**config.mk**
```make
export PLATFORM = asap7
export DESIGN_NAME = io_port_bridge
export DESIGN_NICKNAME = d
export VERILOG_FILES = /design/src/rtl/io_port_pkg.sv /design/src/rtl/io_sync_fifo.sv /design/src/rtl/io_port_bridge.sv
export SDC_FILE = /design/constraint.sdc
export NUM_CORES = 1
export LEC_CHECK = 0
export BUFFER_PORTS_ARGS = -buffer_cell BUFx4_ASAP7_75t_R
export CAP_MARGIN = 20
export CELL_PAD_IN_SITES_DETAIL_PLACEMENT = 0
export CELL_PAD_IN_SITES_GLOBAL_PLACEMENT = 2
export CORE_ASPECT_RATIO = 0.6
export CORE_MARGIN = 1.2
export CORE_UTILIZATION = 38
export CORNER = TC
export CTS_BUF_LIST = BUFx16f_ASAP7_75t_R
export CTS_CLUSTER_SIZE = 20
export DETAILED_ROUTE_END_ITERATION = 8
export PLACE_DENSITY = 0.81
export SETUP_SLACK_MARGIN = 20.0
export SLEW_MARGIN = 10
export SYNTH_ARGS = -nofsm -noshare
export SYNTH_HDL_FRONTEND = slang
export SYNTH_SLANG_ARGS = --single-unit
```
**constraint.sdc**
```tcl
# times in ps, capacitances in fF
create_clock -name clk -period 260 [get_ports clk]
set_input_delay 13 -clock clk [delete_from_list [all_inputs] [get_ports clk]]
set_output_delay 13 -clock clk [all_outputs]
set_load 2 [all_outputs]
```
**src/rtl/io_port_pkg.sv**
```systemverilog
// io_port_pkg: definitions shared by the I/O port bridge and its input FIFO.
//   IO_WIDTH    - width of every byte lane (processor ports, producer and consumer)
//   int_state_t - encoding of the interrupt request state machine
package io_port_pkg;

  localparam int IO_WIDTH = 8;

  typedef enum logic [1:0] {
    ST_IDLE = 2'd0,
    ST_REQ  = 2'd1,
    ST_WAIT = 2'd2
  } int_state_t;

endpackage

```
**src/rtl/io_sync_fifo.sv**
```systemverilog
// io_sync_fifo: single-clock FIFO with a combinational head read.
//   clk, rst       - clock, asynchronous active-high reset (empties the FIFO)
//   push, wdata    - write request and data; ignored while full
//   pop            - read request; ignored while empty
//   rdata          - head entry, all zeros while empty
//   full, empty    - occupancy flags, decoded from the count register
//   count          - current occupancy, 0..DEPTH
module io_sync_fifo #(
  parameter int DEPTH = 4,
  parameter int WIDTH = 8
) (
  input  logic                       clk,
  input  logic                       rst,
  input  logic                       push,
  input  logic [WIDTH-1:0]           wdata,
  input  logic                       pop,
  output logic [WIDTH-1:0]           rdata,
  output logic                       full,
  output logic                       empty,
  output logic [$clog2(DEPTH):0]     count
);

  localparam int AW = $clog2(DEPTH);
  localparam int CW = AW + 1;

  logic [WIDTH-1:0] mem [DEPTH];
  logic [AW-1:0]    wr_ptr_reg;
  logic [AW-1:0]    rd_ptr_reg;
  logic [CW-1:0]    count_reg;
  logic             push_ok;
  logic             pop_ok;

  assign full    = (count_reg == CW'(DEPTH));
  assign empty   = (count_reg == '0);
  assign count   = count_reg;
  // A push while full is refused even if a pop frees a slot this cycle, so
  // the producer's ready never depends on the processor's read strobe.
  assign push_ok = push && !full;
  assign pop_ok  = pop && !empty;
  assign rdata   = empty ? '0 : mem[rd_ptr_reg];

  // Storage carries no reset: stale entries are hidden by the empty gate.
  always_ff @(posedge clk) begin
    if (push_ok) mem[wr_ptr_reg] <= wdata;
  end

  // Pointers wrap naturally because DEPTH is a power of two.
  always_ff @(posedge clk or posedge rst) begin
    if (rst) begin
      wr_ptr_reg <= '0;
      rd_ptr_reg <= '0;
      count_reg  <= '0;
    end else begin
      if (push_ok) wr_ptr_reg <= wr_ptr_reg + 1'b1;
      if (pop_ok)  rd_ptr_reg <= rd_ptr_reg + 1'b1;
      case ({push_ok, pop_ok})
        2'b10:   count_reg <= count_reg + 1'b1;
        2'b01:   count_reg <= count_reg - 1'b1;
        default: count_reg <= count_reg;
      endcase
    end
  end

endmodule

```
**src/rtl/io_port_bridge.sv**
```systemverilog
// io_port_bridge: external-side partner of the processor's I/O ports.
//   clk, rst               - clock, asynchronous active-high reset
//   src_data/valid/ready   - external producer into the input FIFO
//   in_port, in_rd         - FIFO head to processor In_port, pop strobe on IN
//   int_req                - interrupt request, INT_LEN cycles per queued byte
//   out_port, out_wr       - processor Out_port byte and OUT strobe
//   sink_data/valid/ready  - one-entry output buffer drained by a consumer
//   out_ovf                - sticky flag: an OUT byte was dropped
//   fifo_count             - input FIFO occupancy
module io_port_bridge
  import io_port_pkg::*;
#(
  parameter int DEPTH   = 4,
  parameter int INT_LEN = 2
) (
  input  logic                    clk,
  input  logic                    rst,
  input  logic [IO_WIDTH-1:0]     src_data,
  input  logic                    src_valid,
  output logic                    src_ready,
  output logic [IO_WIDTH-1:0]     in_port,
  input  logic                    in_rd,
  output logic                    int_req,
  input  logic [IO_WIDTH-1:0]     out_port,
  input  logic                    out_wr,
  output logic [IO_WIDTH-1:0]     sink_data,
  output logic                    sink_valid,
  input  logic                    sink_ready,
  output logic                    out_ovf,
  output logic [$clog2(DEPTH):0]  fifo_count
);

  logic       fifo_full;
  logic       fifo_empty;
  int_state_t state_reg;
  logic [3:0] cnt_reg;

  assign src_ready = !fifo_full;

  io_sync_fifo #(
    .DEPTH (DEPTH),
    .WIDTH (IO_WIDTH)
  ) u_fifo (
    .clk   (clk),
    .rst   (rst),
    .push  (src_valid),
    .wdata (src_data),
    .pop   (in_rd),
    .rdata (in_port),
    .full  (fifo_full),
    .empty (fifo_empty),
    .count (fifo_count)
  );

  // One request per queued byte: REQ holds int_req for INT_LEN cycles, WAIT
  // parks until the processor reads, and IDLE re-examines the post-pop FIFO.
  always_ff @(posedge clk or posedge rst) begin
    if (rst) begin
      state_reg <= ST_IDLE;
      cnt_reg   <= '0;
      int_req   <= 1'b0;
    end else begin
      case (state_reg)
        ST_IDLE: begin
          if (!fifo_empty) begin
            state_reg <= ST_REQ;
            cnt_reg   <= 4'(INT_LEN - 1);
            int_req   <= 1'b1;
          end
        end
        ST_REQ: begin
          if (in_rd) begin
            state_reg <= ST_IDLE;
            int_req   <= 1'b0;
          end else if (cnt_reg == '0) begin
            state_reg <= ST_WAIT;
            int_req   <= 1'b0;
          end else begin
            cnt_reg <= cnt_reg - 1'b1;
          end
        end
        ST_WAIT: begin
          int_req <= 1'b0;
          if (in_rd) state_reg <= ST_IDLE;
        end
        default: begin
          state_reg <= ST_IDLE;
          int_req   <= 1'b0;
        end
      endcase
    end
  end

  // Output buffer: a new byte is accepted whenever the slot is free or is
  // being drained this same cycle; otherwise it is dropped and flagged.
  always_ff @(posedge clk or posedge rst) begin
    if (rst) begin
      sink_data  <= '0;
      sink_valid <= 1'b0;
      out_ovf    <= 1'b0;
    end else begin
      if (out_wr) begin
        if (!sink_valid || sink_ready) begin
          sink_data  <= out_port;
          sink_valid <= 1'b1;
        end else begin
          out_ovf <= 1'b1;
        end
      end else if (sink_valid && sink_ready) begin
        sink_valid <= 1'b0;
      end
    end
  end

endmodule

```
==> impl_metrics.csv <==
group,metric,value,unit
floorplanning,die_y,10.35,um
logic_synthesis,synthFlopType,"DFFHQNx1",
worst_setup_path,path_max_fanout,33,
floorplanning,die_w,15.65,um
logic_synthesis,synth_cells,302,
cts,cts_tree,"built",
timing,finalSetupViolCount,1,
worst_setup_path,crit_slowest_cell,"DFFASRHQNx1",
floorplanning,core_area,99.61,um2
floorplanning,die_area,162.0,um2
worst_setup_path,crit_type,"flip-flop to output port",
min_path,hold_path_class,"input port to flip-flop",
floorplanning,start_util,40.19,%
power_and_ir_drop,p_leak,37.88,nW
job,cap_violations,0,
final_layout,post-route-util,48.54,%
cts,path_clk_slew,13,ps
timing,rsz0062_at_grt,"yes",
final_layout,areaGrowthSynthToFinish,20.76,%
route,first_iter_violations,88,
logic_synthesis,syn_avg_cell_area,0.1326,um2
final_layout,stdcell_area,48.35,um2
timing,tns,-1.238,ps
timing,slew_viol_final,0,
grt,grt-ovfl-total,0,
timing,finalCriticalPeriod,261.2,ps
worst_setup_path,critPathCaptureType,"output port",
worst_setup_path,critPathRequiredTime,247,ps
placed_design,port_buffers,44,
logic_synthesis,yosys-top-cells-area,"DFFHQNx1, DFFASRHQNx1, AO21x1",
route,num_vias,2769,
final_layout,finalNonFillerCells,432,
run_status,violations,"negative setup slack",
placed_design,dp_cells,415,
timing,hold_violations,0,
placed_design,placed_area,45.81,um2
logic_synthesis,yosysSeqAreaShare,46.03,%
logic_synthesis,netlist-cell-type-count,30,
logic_synthesis,yosys.cell_count.top_type,"INVx1",
grt,grt_use_total,5.972,%
logic_synthesis,ys_async_sr_fraction,42.86,%
route,drt-total-wl,785,um
logic_synthesis,synth_common_cells,"INVx1, AO21x1, DFFHQNx1",
placed_design,place_ws,25.22,ps
placed_design,dp_hpwl,580.1,um
grt,grt_pass1_vias,2425,
cts,cts_root_buf,"BUFx16f",
timing,skew,2.859,ps
worst_setup_path,critPathArrivalTime,248,ps
cts,clockBufferDepth,2,
route,drc,0,
worst_setup_path,crit_chain,"BUFx10 -> NAND2x1 -> OA211x2 -> OA21x2 -> BUFx4",
floorplanning,io_pins,45,
worst_setup_path,slowest_delay,57,ps
power_and_ir_drop,vdd_drop_max,6.548,mV
cts,cts_buffers,5,
timing,timing.final.crit_share,100.5,%
floorplanning,rows,28,
placed_design,routabilityCongestion,0.5587,
timing,max_freq,3828,MHz
route,first_pass_iters,3,
timing,relSlewSlack,36.94,%
worst_setup_path,cp-start-kind,"flip-flop",
logic_synthesis,synth_area,40.04,um2
power_and_ir_drop,power.density,29060,mW/mm2
run_status,status,"complete, but fails checks",
logic_synthesis,synth_largest_area_cell,"DFFHQNx1",
final_layout,antennaDiodeCount,0,
route,routedWlPerCell,1.817,um
logic_synthesis,synth_top_area_share,23.31,%
route,vias_per_cell,6.410,
final_layout,largest_reg_flops,32,
timing,layout_setup_ws,-1.238,ps
logic_synthesis,yosysWarnings,1,
grt,grt_start_max_net_pins,34,
logic_synthesis,synth-seq-cells,56,
cts,insertion_delay,41,ps
final_layout,fin_nets,398,
cts,cts_max_level,2,
cts,clkSinkCount,56,
grt,grt_pass1_wl,1232,um
final_layout,drive_gt1_share,34.31,%
route,ant_nets,0,
timing,tightest_slew,201.8,ps
[cells by family (layout without fill, tap and decap cells)]
logic type                Yosys count  in the layout  share of synthesized area (%)
AOI/OAI and AO/OA                  85             85                          21.49
buffers and inverters              66            117                          10.31
DFF                                56             56                          46.03
other                               1             24                         0.1092
xor gates and xnor gates            4              4                          1.639
and+or+nand+nor                    90             90                          20.43
[layout make-up]
type | count | area, um2
tie | 24 | 1.050
inverter | 50 | 2.187
tap | 56 | 1.633
multi-input combinational | 179 | 17.44
sequential | 56 | 18.43
timing repair buffer | 60 | 5.890
clock inverter | 2 | 0.1166
fill | 562 | 51.26
clock buffer | 5 | 1.604
[report_power, final]
part	switching, mW	internal, mW
clock	0.0911	0.135
combinational	0.312	0.361
sequential	0.0779	0.428
total	0.480	0.925
[what timing repair did]
item,4_1_cts,5_1_grt
resized for setup,1,0
pin swaps,0,0
hold endpoints to repair,0,8
endpoints found under the setup margin,8,9
setup buffers,1,1
hold buffers,0,8
[placed cells by master, fill, tap and decap left out, types with 19 or more instances in the layout]
master | Yosys | layout
AND3x1 | 21 | 21
AO21x1 | 34 | 34
BUFx4 | 0 | 44
DFFASRHQNx1 | 24 | 24
DFFHQNx1 | 32 | 32
INVx1 | 50 | 51
NAND2x1 | 27 | 27
NOR2x1 | 22 | 22
OA211x2 | 22 | 22
OA21x2 | 19 | 19
TIEHIx1 | 1 | 24
[worst max-delay path: cells and delay by family (launching register included)]
kind,cells,cell delay (ps)
flops,1,57
simple gates,1,16
buf+inv,2,61
compound gates,2,62
[per-layer routing]
layer	up-vias	wire length (um)	GRT usage (%)	share of wire (%)
M1	1105	-	-	-
M2	1520	406	16.90	52
M3	110	297	8.707	38
M4	34	45	1.982	5.7
M5	0	35	2.033	4.5
M6	0	0	0	0
M7	-	0	0	0
[final timing paths]
check / endpoint / slack, ps / from / cells past startpoint
worst max register to register: cnt_reg[2] / 30 / u_fifo.count[1] / 5
worst min register to register: int_req / 64 / int_req / 1
worst min-delay path: out_ovf / 3 / out_wr / 2
min in group asynchronous: sink_data[2] / 28 / rst / 2
worst max-delay path: in_port[1] / -1 / u_fifo.rd_ptr_reg[1] / 5
max in group asynchronous: int_req / 195 / rst / 2
[stage by stage]
| stage | hold slack, ps | total power, mW |
|---|---|---|
| 2_1_floorplan | 20.93 | 1.051 |
| 3_3_place_gp | 47.60 | 1.172 |
| 3_5_place_dp | 47.80 | 1.174 |
| 4_1_cts | 0.7718 | 1.407 |
| 5_1_grt | 2.934 | 1.459 |
| 6_report | 3.167 | 1.405 |
(Power assumes the default switching activity.)
